$ cat src/rtl/csr_wb_pkg.sv
// Shared CPU parameters used by the CSR write-back path: data width,
// trap cause encoding and the write-back FSM state type.
package cpu_parameters;

   localparam int XLEN = 32;

   // mcause value for an illegal-instruction exception
   localparam logic [31:0] CAUSE_ILLEGAL_INSTR = 32'd2;

   typedef enum logic [0:0] {
      IDLE = 1'b0,
      TRAP = 1'b1
   } csr_wb_state_t;

endpackage

$ cat src/rtl/csr_wb_sync_fifo.sv
// Small synchronous FIFO with occupancy count and a single-cycle flush.
// DEPTH must be a power of two so the pointers wrap naturally.
// Storage is not reset; an empty FIFO presents zeros on dout.
module sync_fifo #(
   parameter  int WIDTH = 8,
   parameter  int DEPTH = 2,
   localparam int AW    = (DEPTH > 1) ? $clog2(DEPTH) : 1,
   localparam int CW    = $clog2(DEPTH + 1)
) (
   input  logic             clk,
   input  logic             rst,
   input  logic             flush,
   input  logic             push,
   input  logic             pop,
   input  logic [WIDTH-1:0] din,
   output logic [WIDTH-1:0] dout,
   output logic [CW-1:0]    count,
   output logic             empty,
   output logic             full
);

   logic [WIDTH-1:0] mem_r [DEPTH];
   logic [AW-1:0]    wptr_r;
   logic [AW-1:0]    rptr_r;
   logic [CW-1:0]    count_r;
   logic             push_ok_s;
   logic             pop_ok_s;

   assign empty     = (count_r == {CW{1'b0}});
   assign full      = (count_r == CW'(DEPTH));
   assign push_ok_s = push && !full && !flush;
   assign pop_ok_s  = pop && !empty && !flush;
   assign count     = count_r;

   // Head entry, forced to zero when nothing is buffered
   always_comb begin
      dout = {WIDTH{1'b0}};
      if (!empty) begin
         dout = mem_r[rptr_r];
      end else begin
         dout = {WIDTH{1'b0}};
      end
   end

   // Data storage write; deliberately left without reset
   always_ff @(posedge clk) begin
      if (push_ok_s) begin
         mem_r[wptr_r] <= din;
      end
   end

   // Pointer and occupancy tracking; flush empties the FIFO in one cycle
   always_ff @(posedge clk or posedge rst) begin
      if (rst) begin
         wptr_r  <= {AW{1'b0}};
         rptr_r  <= {AW{1'b0}};
         count_r <= {CW{1'b0}};
      end else if (flush) begin
         wptr_r  <= {AW{1'b0}};
         rptr_r  <= {AW{1'b0}};
         count_r <= {CW{1'b0}};
      end else begin
         if (push_ok_s) begin
            wptr_r <= wptr_r + AW'(1);
         end
         if (pop_ok_s) begin
            rptr_r <= rptr_r + AW'(1);
         end
         if (push_ok_s && !pop_ok_s) begin
            count_r <= count_r + CW'(1);
         end else if (pop_ok_s && !push_ok_s) begin
            count_r <= count_r - CW'(1);
         end else begin
            count_r <= count_r;
         end
      end
   end

endmodule

$ cat src/rtl/csr_wb.sv
// CSR write-back consumer: buffers CSR results, writes them through the
// shared register-file port when the ALU leaves it free, turns faulted
// accesses into an illegal-instruction trap request, and pulses retire
// for every CSR instruction that completes without a fault.
module csr_wb
   import cpu_parameters::*;
#(
   parameter int XLEN  = cpu_parameters::XLEN,
   parameter int DEPTH = 2
) (
   input  logic            clk,
   input  logic            rst,
   input  logic            csr_result_v,
   input  logic [XLEN-1:0] csr_result,
   input  logic [4:0]      csr_rd,
   input  logic            csr_exception,
   output logic            csr_ok,
   input  logic            rf_port_busy,
   output logic            rf_we,
   output logic [4:0]      rf_waddr,
   output logic [XLEN-1:0] rf_wdata,
   output logic            retire,
   output logic            trap_req,
   output logic [XLEN-1:0] trap_cause,
   input  logic            trap_ack,
   input  logic            flush
);

   localparam int EW = XLEN + 6;
   localparam int CW = $clog2(DEPTH + 1);

   csr_wb_state_t   state_r;
   csr_wb_state_t   state_next_s;

   logic [EW-1:0]   fifo_din_s;
   logic [EW-1:0]   fifo_dout_s;
   logic [CW-1:0]   fifo_count_s;
   logic            fifo_empty_s;
   logic            fifo_full_s;
   logic            push_s;
   logic            pop_s;
   logic            clear_s;

   logic [XLEN-1:0] head_result_s;
   logic [4:0]      head_rd_s;
   logic            head_exc_s;

   assign fifo_din_s = {csr_result, csr_rd, csr_exception};
   assign {head_result_s, head_rd_s, head_exc_s} = fifo_dout_s;

   // Acceptance depends only on registered state and flush, never on valid
   assign csr_ok  = !fifo_full_s && (state_r == IDLE) && !flush;
   assign push_s  = csr_result_v && csr_ok;

   // Acknowledged trap drops the faulting entry and everything behind it
   assign clear_s = flush || ((state_r == TRAP) && trap_ack);

   assign trap_req   = (state_r == TRAP);
   assign trap_cause = (state_r == TRAP) ? XLEN'(CAUSE_ILLEGAL_INSTR) : {XLEN{1'b0}};

   sync_fifo #(
      .WIDTH (EW),
      .DEPTH (DEPTH)
   ) u_fifo (
      .clk   (clk),
      .rst   (rst),
      .flush (clear_s),
      .push  (push_s),
      .pop   (pop_s),
      .din   (fifo_din_s),
      .dout  (fifo_dout_s),
      .count (fifo_count_s),
      .empty (fifo_empty_s),
      .full  (fifo_full_s)
   );

   // Head decode: write-port drive, pop/retire decision and next FSM state
   always_comb begin
      rf_we        = 1'b0;
      rf_waddr     = 5'd0;
      rf_wdata     = {XLEN{1'b0}};
      retire       = 1'b0;
      pop_s        = 1'b0;
      state_next_s = state_r;
      case (state_r)
         IDLE: begin
            if (!fifo_empty_s && !head_exc_s) begin
               rf_waddr = head_rd_s;
               rf_wdata = head_result_s;
               if (!rf_port_busy && !flush) begin
                  pop_s  = 1'b1;
                  retire = 1'b1;
                  rf_we  = (head_rd_s != 5'd0);
               end else begin
                  pop_s  = 1'b0;
                  retire = 1'b0;
                  rf_we  = 1'b0;
               end
               state_next_s = IDLE;
            end else if (!fifo_empty_s && head_exc_s) begin
               state_next_s = TRAP;
            end else begin
               state_next_s = IDLE;
            end
         end
         TRAP: begin
            if (trap_ack) begin
               state_next_s = IDLE;
            end else begin
               state_next_s = TRAP;
            end
         end
         default: begin
            state_next_s = IDLE;
         end
      endcase
      if (flush) begin
         state_next_s = IDLE;
      end else begin
         state_next_s = state_next_s;
      end
   end

   // FSM state register
   always_ff @(posedge clk or posedge rst) begin
      if (rst) begin
         state_r <= IDLE;
      end else begin
         state_r <= state_next_s;
      end
   end

endmodule

$ cat config.mk
export PLATFORM = ihp-sg13g2
export DESIGN_NAME = csr_wb
export DESIGN_NICKNAME = d
export VERILOG_FILES = /design/src/rtl/csr_wb_pkg.sv /design/src/rtl/csr_wb_sync_fifo.sv /design/src/rtl/csr_wb.sv
export SDC_FILE = /design/constraint.sdc
export NUM_CORES = 1
export LEC_CHECK = 0
export ABC_AREA = 1
export BUFFER_PORTS_ARGS = -buffer_cell sg13g2_buf_2
export CORE_MARGIN = 20
export CORE_UTILIZATION = 32
export DETAILED_ROUTE_END_ITERATION = 7
export GPL_ROUTABILITY_DRIVEN = 0
export GPL_TIMING_DRIVEN = 0
export PLACE_DENSITY_LB_ADDON = 0.15
export SYNTH_ARGS = -nofsm -noshare
export SYNTH_HDL_FRONTEND = slang
export SYNTH_HIERARCHICAL = 1
export SYNTH_SLANG_ARGS = --single-unit
$ cat constraint.sdc
create_clock -name clk -period 2.1 [get_ports clk]
set_clock_uncertainty 0.2 [all_clocks]
set_input_delay 0.21 -clock clk [delete_from_list [all_inputs] [get_ports clk]]
set_output_delay 0.21 -clock clk [all_outputs]
set_load 0.02 [all_outputs]
# Word-level counts from Yosys, hierarchy flattened
# Memories as Yosys holds them, arrays and structs flattened.
# Cells that the tools add are included.
classes:
  bitwise: 1
  mux: 26
  addsub: 4
  n_reduce_logical: 27
  n_eq_ne: 1
op_table:
  columns: ["op", "n"]
  rows:
  - ["32-bit two-way mux", 2]
  - ["38-bit two-way mux", 1]
  - ["1-bit two-way mux", 16]
  - ["1-bit logical AND", 13]
  - ["5-bit two-way mux", 2]
  - ["1-bit logical NOT", 8]
  - ["2-bit two-way mux", 4]
  - ["5-bit nonzero test", 1]
  - ["2-bit nonzero test", 2]
  - ["3-bit nonzero test", 1]
  - ["1-bit adder, second input constant", 2]
  - ["2-bit by 1-bit adder with 2-bit output, second input constant", 1]
  - ["2-bit == test, second input constant", 1]
  - ["2-bit logical NOT", 1]
  - ["1-bit case mux with 2 select lines", 1]
  - ["2-bit by 1-bit subtractor with 2-bit output, second input constant", 1]
  - ["1-bit logical OR", 1]
  - ["1-bit inverter", 1]
word_totals:
  elab_cells: 64
  out_inout_bits: 73
  ff_bits: 5
  mem_bits_rw: 76
  mem_count: 1
memory_table:
  columns: ["name", "words", "width", "read_ports", "rd_clocked_by_memory_dff", "write_ports", "line", "text"]
  rows:
  - ["u_fifo.mem_r", 2, 38, 1, 0, 1, "csr_wb_sync_fifo.sv:22", "logic [WIDTH-1:0] mem_r [DEPTH];"]

# Depth between registers and ports, before layout
# Gate-level depths: netlist of run 1.
depth:
  depth_word: 12
  depth_mapped: 15
  mapped_depth_nobuf: 13

# Hierarchy
# The synthesis of run 1 kept the hierarchy.
by_module_without_submodules:
  columns: ["module", "seq_area_each_um2", "area_each_um2", "cells_each", "n_inst"]
  rows:
  - ["sync_fifo", 3919.1, 6885.6, 450, 1]
  - ["csr_wb", 49.0, 1052.4, 97, 1]

# Worst setup path before layout of run 1
# No wires, ideal clock.
synth_path:
  kind: "reg2reg"
  start: "register u_fifo.count_r[1] (netlist: u_fifo/count[1])"
  end: "register u_fifo.count_r[0] (netlist: u_fifo/count[0])"
  period_less_slack_ns: 1.670
  slack_ns: 0.430
  setup_time_ns: 0.119
  arrival_time_ns: 1.351
  path_stages_with_launch: 16
  path_cell_list: "dfrbpq_1 -> inv_1 -> nand2_1 -> buf_2 -> buf_1 -> o21ai_1 -> a21oi_1 -> nor2_2 -> nand3_1 -> inv_1 -> nor2b_1 -> nor2b_1 -> nand2_1 -> nand2_1 -> nand2_1 -> nand2_1"
synth_via:
  elab_chain_len: 12
  elab_cells_between_ends: 23
  classes_between: "eq/ne (1); mux (5); reduce/logical (17)"
synth_lines:
  columns: ["element", "line", "text"]
  rows:
  - ["from (decl)", "csr_wb_sync_fifo.sv:25", "logic [CW-1:0] count_r;"]
  - ["from (signal assigned)", "csr_wb_sync_fifo.sv:57", "count_r <= {CW{1'b0}};"]
  - ["from (signal assigned)", "csr_wb_sync_fifo.sv:61", "count_r <= {CW{1'b0}};"]
  - ["from (signal assigned)", "csr_wb_sync_fifo.sv:70", "count_r <= count_r + CW'(1);"]
  - ["2-bit logical NOT (*)", "csr_wb_sync_fifo.sv:29", "assign empty = (count_r == {CW{1'b0}});"]
  - ["38-bit two-way mux (*)", "csr_wb_sync_fifo.sv:38", "if (!empty) begin"]
  - ["via fifo_dout_s[0]", "csr_wb.sv:36", "logic [EW-1:0] fifo_dout_s;"]
  - ["1-bit logical NOT (*)", "csr_wb.sv:87", "if (!fifo_empty_s && !head_exc_s) begin"]
  - ["1-bit logical AND (*)", "csr_wb.sv:87", null]
  - ["1-bit two-way mux (*) (2 in series)", null, null]
  - ["via retire", "csr_wb.sv:22", "output logic retire,"]
  - ["1-bit logical AND (*) (2 in series)", "csr_wb_sync_fifo.sv:32", "assign pop_ok_s = pop && !empty && !flush;"]
  - ["1-bit logical NOT", "csr_wb_sync_fifo.sv:69", "if (push_ok_s && !pop_ok_s) begin"]
  - ["1-bit logical AND", "csr_wb_sync_fifo.sv:69", null]
  - ["2-bit two-way mux", "csr_wb_sync_fifo.sv:69", null]
  - ["2-bit two-way mux", "csr_wb_sync_fifo.sv:58", "end else if (flush) begin"]
# The timed path passes the listed nets; every way through them passes the cells marked *.
# A chain may end at the register's enable or synchronous reset.

# Worst setup path in the final report of run 1
layout_path:
  start: "register u_fifo.count_r[1] (netlist: u_fifo/count[1])"
  end: "output port rf_wdata[23]"
layout_via:
  elab_chain_len: 6
  elab_cells_between_ends: 7
  classes_between: "mux (3); reduce/logical (4)"
layout_lines:
  columns: ["element", "line", "text"]
  rows:
  - ["2-bit logical NOT", "csr_wb_sync_fifo.sv:29", null]
  - ["38-bit two-way mux", "csr_wb_sync_fifo.sv:38", null]
  - ["via fifo_dout_s[0]", "csr_wb.sv:36", null]
  - ["1-bit logical NOT", "csr_wb.sv:87", null]
  - ["1-bit logical AND", "csr_wb.sv:87", null]
  - ["32-bit two-way mux", "csr_wb.sv:87", null]
  - ["32-bit two-way mux", "csr_wb.sv:85", "case (state_r)"]
  - ["to (decl)", "csr_wb.sv:21", "output logic [XLEN-1:0] rf_wdata,"]
# The timed path passes the listed nets, and every way through them passes these cells.

==> impl_metrics.json, run 1 <==
{
  "initial_utilization_pct": 33.4,
  "power.ir.vdd_worst_mv": 10.7,
  "design.final.nets": 880,
  "port_buffers": 85,
  "worstMarginPinSlew_ps": 249,
  "cts_max_path_buffers": 2,
  "grt_first_pass_wirelength_um": 29400,
  "synth.cell_area_sq_um": 7940,
  "timing.hold.worst_path_depth": 5,
  "cts_num_sinks": 81,
  "drt-pass1-iter-count": 4,
  "synth_compound_gate_area_share_pct": 17.9,
  "hold_viol": 0,
  "power_leakage_nw": 834,
  "drt-vias-per-instance": 4.68,
  "ys_dominant_reg_cell": "sg13g2_dfrbpq_1",
  "first_global_vias": 4194,
  "yosys_register_bits": 81,
  "timing.slew.headroom_pct": 90.1,
  "ys_warn_count": 4,
  "detail_route.wl_per_cell_um": 22.8,
  "area_grow_syn2layout_pct": 44.7,
  "routedLengthmetal2_um": 10600,
  "finalPower_mw": 6.28,
  "netlist_top_cells_area": "sg13g2_dfrbpq_1 (50%), sg13g2_o21ai_1 (13%), sg13g2_nand2_1 (8.0%)",
  "violations": "max-fanout violations",
  "status": "finished with violations",
  "antenna_violations_before_repair": 0,
  "timing.rr.start": "u_fifo/count[0]",
  "worst_skew_pair.late_latency_ps": 300,
  "dieArea_sq_um": 39000,
  "ios": 117,
  "dieWidth_um": 198,
  "cp_max_fo": 8,
  "syn_inst": 547,
  "route.metal3.wl_um": 8530,
  "pins_over_their_slew_limit": 0,
  "drc_violations": 0,
  "critPathRequiredTime_ps": 1690,
  "max_cap_violations": 0,
  "n_antenna_cell": 0,
  "gr-usage-all-layers_pct": 6.70,
  "timing.rr.end": "u_fifo/mem_r[1][18]",
  "vias": 3974,
  "antenna_violating_nets_left": 0,
  "layout-drive-gt1-share_pct": 21.0,
  "timing.final.setup_violations": 0,
  "main_combinational_cell_family_by_area_after_synthesis": "compound AO/OA/AOI/OAI gates",
  "worstHoldEndpoint": "u_fifo/count[0]",
  "tap-cell-count": 0,
  "ctsHtreeMaxLevel": 4,
  "tritoncts": "done",
  "cp.arrival_ps": 1610,
  "period_needed_ps": 2020,
  "worst_setup_hold_path_clk_slew_ps": 30,
  "netlist-cell-type-count": 24,
  "synth_seq_area_share_pct": 50.0,
  "timing.critical_path.to_type": "primary output",
  "timing.critical_path.from_type": "flip-flop",
  "synth_mux_area_share_pct": 0,
  "clock.fmax_ghz": 0.495,
  "cts_root_buf": "sg13g2_buf_8",
  "holdCritPathClass": "in2reg",
  "synth_area_leader_cell": "sg13g2_dfrbpq_1",
  "fp.dieH_um": 198,
  "core_area_sq_um": 23700,
  "dp.final_hpwl_um": 15000,
  "synth_area_per_cell_sq_um": 14.5,
  "length_in_cells_of_the_worst_reg_to_reg_path": 14,
  "placementRows": 40,
  "p_per_area_nw_per_um2": 547,
  "path_class": "reg2out",
  "pin_count_of_the_biggest_net_entering_global_routing": 17,
  "synth_xor_xnor_area_share_pct": 0,
  "netlist.area_leader.share_pct": 50.0,
  "worst-r2r-setup-slack_ps": 170,
  "wirelength_routed_um": 19300,
  "drt_iter0_drc": 139,
  "tritoncts.num_buffers": 17,
  "min_period_over_period_pct": 96.3,
  "pins_over_their_fanout_limit": 1,
  "metal4_wirelength_um": 221,
  "finalCoreUtilization_pct": 48.4,
  "hold_start": "trap_ack",
  "grt_remaining_overflow": 0,
  "post_synth_and_or_nand_nor_area_fraction_pct": 16.5
}
cell usage in the layout (no fill, tap or decap):
cell type / n
sg13g2_tielo: 31
sg13g2_nand2_1: 87
sg13g2_and2_1: 1
sg13g2_nor2b_1: 6
sg13g2_nand2b_1: 1
sg13g2_nor2b_2: 30
sg13g2_a21oi_2: 1
sg13g2_a21oi_1: 38
sg13g2_buf_1: 70
sg13g2_nand3_1: 8
sg13g2_nand3b_1: 1
sg13g2_buf_4: 7
sg13g2_nor2_2: 2
sg13g2_nand2_2: 3
sg13g2_dfrbpq_2: 2
sg13g2_dlygate4sd3_1: 41
sg13g2_buf_2: 94
sg13g2_inv_2: 3
sg13g2_inv_1: 103
sg13g2_dfrbpq_1: 79
sg13g2_nor2_1: 10
sg13g2_buf_16: 20
sg13g2_nor3_1: 2
sg13g2_tiehi: 76
sg13g2_o21ai_1: 116
sg13g2_a21o_1: 1
sg13g2_buf_8: 16
layer usage:
| metal | share of wire (%) | up-vias | global-route usage (%) |
|---|---|---|---|
| Metal3 | 44 | 40 | 10.8 |
| Metal2 | 55 | 1701 | 16.7 |
| Metal1 | - | 2233 | - |
| Metal5 | 0 | - | 0 |
| Metal4 | 1.1 | 0 | 0 |
power by group:
part	switching, mW	internal [mW]
clock network	0.533	1.16
registers	0.190	2.91
logic	0.741	0.744
cell families (layout without fill, tap and decap cells):
| family | after synthesis | count (layout) |
|---|---|---|
| AOI/OAI and AO/OA | 156 | 156 |
| buffers and inverters | 157 | 354 |
| DFF | 81 | 81 |
| other | 2 | 107 |
| and+or+nand+nor | 151 | 151 |
worst max path at each step:
stage                         start               to  slack [ps]  cells past startpoint
floorplan           u_fifo/count[1]  u_fifo/count[0]         430                     15
global placement      u_fifo/rptr_r  u_fifo/count[0]          90                     13
detailed placement  u_fifo/count[1]     rf_wdata[29]        -650                     16
CTS                 u_fifo/count[1]     rf_wdata[23]           2                     15
global route        u_fifo/count[1]     rf_wdata[23]          -9                     15
finish              u_fifo/count[1]     rf_wdata[23]          80                     15
through the flow:
stage | setup slack, ps | TNS [ps] | std cells | hold slack, ps | instance area, sq um
floorplan | 430 | 0 | 652 | 67.2 | 8700
global placement | 91.6 | 0 | 737 | 77.2 | 9470
detailed placement | -648 | -15720 | 769 | 81.0 | 9700
CTS | 1.84 | 0 | 843 | 41.8 | 11400
global route | -8.91 | -10.8 | 849 | 64.9 | 11500
finish | 77.9 | 0 | 849 | 58.9 | 11500
worst max-delay path, cell delays in order, from the launching register on:
cell             delay [ps]
sg13g2_dfrbpq_2         200
sg13g2_inv_1             50
sg13g2_nand2_2           70
sg13g2_buf_8             90
sg13g2_buf_8             70
sg13g2_buf_8             80
sg13g2_o21ai_1           60
sg13g2_a21oi_2           60
sg13g2_nor2_2            70
sg13g2_nand2_2           60
sg13g2_buf_8            100
sg13g2_buf_16            80
sg13g2_buf_16            70
sg13g2_buf_8             90
sg13g2_nor2b_2           70
sg13g2_buf_8             90
synthesized netlist by cell type, types with 3 or more instances:
| cell | count |
|---|---|
| sg13g2_buf_1 | 45 |
| sg13g2_nand2_1 | 88 |
| sg13g2_o21ai_1 | 116 |
| sg13g2_buf_4 | 5 |
| sg13g2_nand3_1 | 8 |
| sg13g2_a21oi_1 | 39 |
| sg13g2_dfrbpq_1 | 81 |
| sg13g2_nor2b_2 | 30 |
| sg13g2_buf_2 | 8 |
| sg13g2_nor2b_1 | 6 |
| sg13g2_buf_8 | 5 |
| sg13g2_inv_1 | 89 |
| sg13g2_nor2_1 | 10 |
| sg13g2_buf_16 | 3 |
layout make-up:
| type | count | area [sq um] |
|---|---|---|
| Clock inverter | 15 | 81.6 |
| Tie cell | 107 | 777 |
| Clock buffer | 17 | 749 |
| Sequential cell | 81 | 3970 |
| Timing Repair Buffer | 166 | 1920 |
| Fill cell | 1470 | 12200 |
| Multi-Input combinational cell | 307 | 2740 |
| Inverter | 91 | 501 |
| Buffer | 65 | 751 |
state kept, by name (all words and copies together), names as in the netlist:
name	cells
u_fifo/mem_r	76
u_fifo/count	2
trap_req	1
u_fifo/rptr_r	1
u_fifo/wptr_r	1
timing repair:
action	CTS	global route
gates cloned	0	0
setup buffers	2	6
setup endpoints to repair	42	52
endpoints found under the hold margin	78	0
gates resized for setup	35	6
pin swaps	1	1
hold buffers	41	0
Note: power is estimated with default switching activity, not from simulation.
==> run 2, diff against run 1 <==
Settings changed: HOLD_SLACK_MARGIN from default to 0.12.
==> run 2 against run 1 <==
Against the previous run:
- the run still ends with max-fanout violations unresolved
- sequential cell count unchanged
- cell count is 9.3% higher
- via count rose by 10%
- die area did not move
- fmax increased by 0.20%
- hold slack gained 65 ps
- first-iteration DRC count increased by 32%
- critical path type unchanged
- largest cell class unchanged
==> impl_metrics.json, run 2 (synthesis results as in run 1) <==
{
  "timing.rr.start": "u_fifo/count[0]",
  "clock.fmax_ghz": 0.496,
  "p_per_area_nw_per_um2": 547,
  "drc_violations": 0,
  "drt_iter0_drc": 183,
  "critPathRequiredTime_ps": 1690,
  "length_in_cells_of_the_worst_reg_to_reg_path": 14,
  "status": "finished with violations",
  "metal4_track_demand_over_resource_pct": 0,
  "detail_route.wl_per_cell_um": 22.5,
  "grt_most_used_layer": "Metal2",
  "postLayoutCellArea_sq_um": 12800,
  "worstMarginPinSlew_ps": 253,
  "tap-cell-count": 0,
  "n_antenna_cell": 0,
  "finalPower_mw": 7.00,
  "wirelength_routed_um": 20900,
  "period_needed_ps": 2020,
  "placed_cell_area_sq_um": 9700,
  "cts_max_path_buffers": 2,
  "tritoncts": "done",
  "drt-vias-per-instance": 4.72,
  "cp.arrival_ps": 1610,
  "worst_setup_path_startpoint": "u_fifo/count[0]",
  "min_period_over_period_pct": 96.1,
  "filler_free_cell_count_of_the_finished_design": 928,
  "tritoncts.num_buffers": 17,
  "port_buffers": 85,
  "violations": "max-fanout violations",
  "timing.final.setup_violations": 0,
  "largest_reg_flops": 76,
  "dp_cells": 769,
  "core_area_sq_um": 23700,
  "timing.rr.end": "u_fifo/mem_r[0][25]",
  "placementRows": 40,
  "power_leakage_nw": 778,
  "worst_skew_pair.late_latency_ps": 300,
  "vias": 4379,
  "antenna_violations_before_repair": 0,
  "ios": 117,
  "worst_setup_hold_path_clk_slew_ps": 30,
  "dieArea_sq_um": 39000,
  "layout_commonest_cell": "sg13g2_dlygate4sd3_1",
  "drt-pass1-iter-count": 4,
  "initial_utilization_pct": 33.4,
  "fp.dieH_um": 198,
  "timing.critical_path.to_type": "primary output",
  "gr-usage-all-layers_pct": 7.21,
  "cts_num_sinks": 81,
  "pin_count_of_the_biggest_net_entering_global_routing": 17,
  "power.ir.vdd_worst_mv": 11.0,
  "grtUsagemetal2_pct": 18.2,
  "pins_over_their_slew_limit": 0,
  "max_cap_violations": 0,
  "design.final.nets": 959,
  "timing.hold.worst_path_depth": 2,
  "worst-r2r-setup-slack_ps": 110,
  "area_grow_syn2layout_pct": 61.1,
  "antenna_violating_nets_left": 0,
  "grt_remaining_overflow": 0,
  "pins_over_their_fanout_limit": 1,
  "grt_first_pass_wirelength_um": 31900,
  "hold_start": "u_fifo/wptr_r",
  "path_class": "reg2out",
  "layout-drive-gt1-share_pct": 19.5,
  "ctsHtreeMaxLevel": 4,
  "timing.slew.headroom_pct": 89.9,
  "hold_viol": 0,
  "holdCritPathClass": "reg2reg",
  "cp_max_fo": 8,
  "metal3_usage_pct": 11.4,
  "dp.final_hpwl_um": 15000,
  "cts_root_buf": "sg13g2_buf_8",
  "most-common-layout-cells": "sg13g2_dlygate4sd3_1 (119), sg13g2_o21ai_1 (116), sg13g2_inv_1 (102)",
  "top_register": "u_fifo/mem_r",
  "timing.critical_path.from_type": "flip-flop",
  "worstHoldEndpoint": "u_fifo/wptr_r",
  "first_global_vias": 4603,
  "dieWidth_um": 198
}
==> run 2: critical path: stages, from the launching register on <==
cell             delay (ps)
sg13g2_dfrbpq_2         200
sg13g2_inv_2             50
sg13g2_nand2_2           70
sg13g2_buf_8             90
sg13g2_buf_8             70
sg13g2_buf_8             80
sg13g2_o21ai_1           50
sg13g2_a21oi_2           60
sg13g2_nor2_2            70
sg13g2_nand2_2           60
sg13g2_buf_8            100
sg13g2_buf_16            80
sg13g2_buf_4            110
sg13g2_nor2b_2           90
sg13g2_buf_2            130
==> run 2: power breakdown <==
| group | switching, mW | internal [mW] |
|---|---|---|
| clock network | 0.542 | 1.16 |
| registers | 0.165 | 2.91 |
| logic | 0.859 | 1.36 |
| total | 1.57 | 5.43 |
==> run 2: worst max path at each step <==
stage                       to  cells after the start  slack (ps)
5_1_grt           rf_wdata[23]                     15          -4
4_1_cts           rf_wdata[23]                     15           2
3_3_place_gp   u_fifo/count[0]                     13          90
3_5_place_dp      rf_wdata[29]                     16        -650
6_report          rf_wdata[13]                     14          80
2_1_floorplan  u_fifo/count[0]                     15         430
==> run 2: repair_timing <==
action / CTS / global route
setup endpoints to repair: 42 / 59
gates cloned: 0 / 0
endpoints found under the hold margin: 84 / 0
hold buffers: 119 / 0
resized for setup: 35 / 11
pin swaps: 1 / 2
setup buffers: 2 / 7
==> run 2: layer usage <==
metal | routed length (um) | vias to the layer above
Metal1 | - | 2402
Metal2 | 11500 | 1915
Metal3 | 8980 | 62
Metal4 | 325 | 0
Metal5 | 0 | -
==> run 2: cell type report <==
cell class	instances	area, sq um
clock inverters	15	81.6
flip-flops and latches	81	3970
multi-input cells	307	2740
repair buffers	245	3210
plain buffers	65	751
inverters	91	503
fillers	1408	10900
clock buffers	17	749
tie cells	107	777
==> run 2: metrics by stage <==
step / setup TNS [ps] / hold WS [ps] / util [%] / setup WS [ps]
after floorplan: 0 / 67.2 / - / 430
after global placement: 0 / 77.2 / 39.9 / 91.6
after detailed placement: -15720 / 81.0 / 40.9 / -648
after CTS: 0 / 121 / 53.4 / 1.84
after global routing: -4.68 / 153 / 53.9 / -4.35
final: 0 / 124 / 53.9 / 81.9
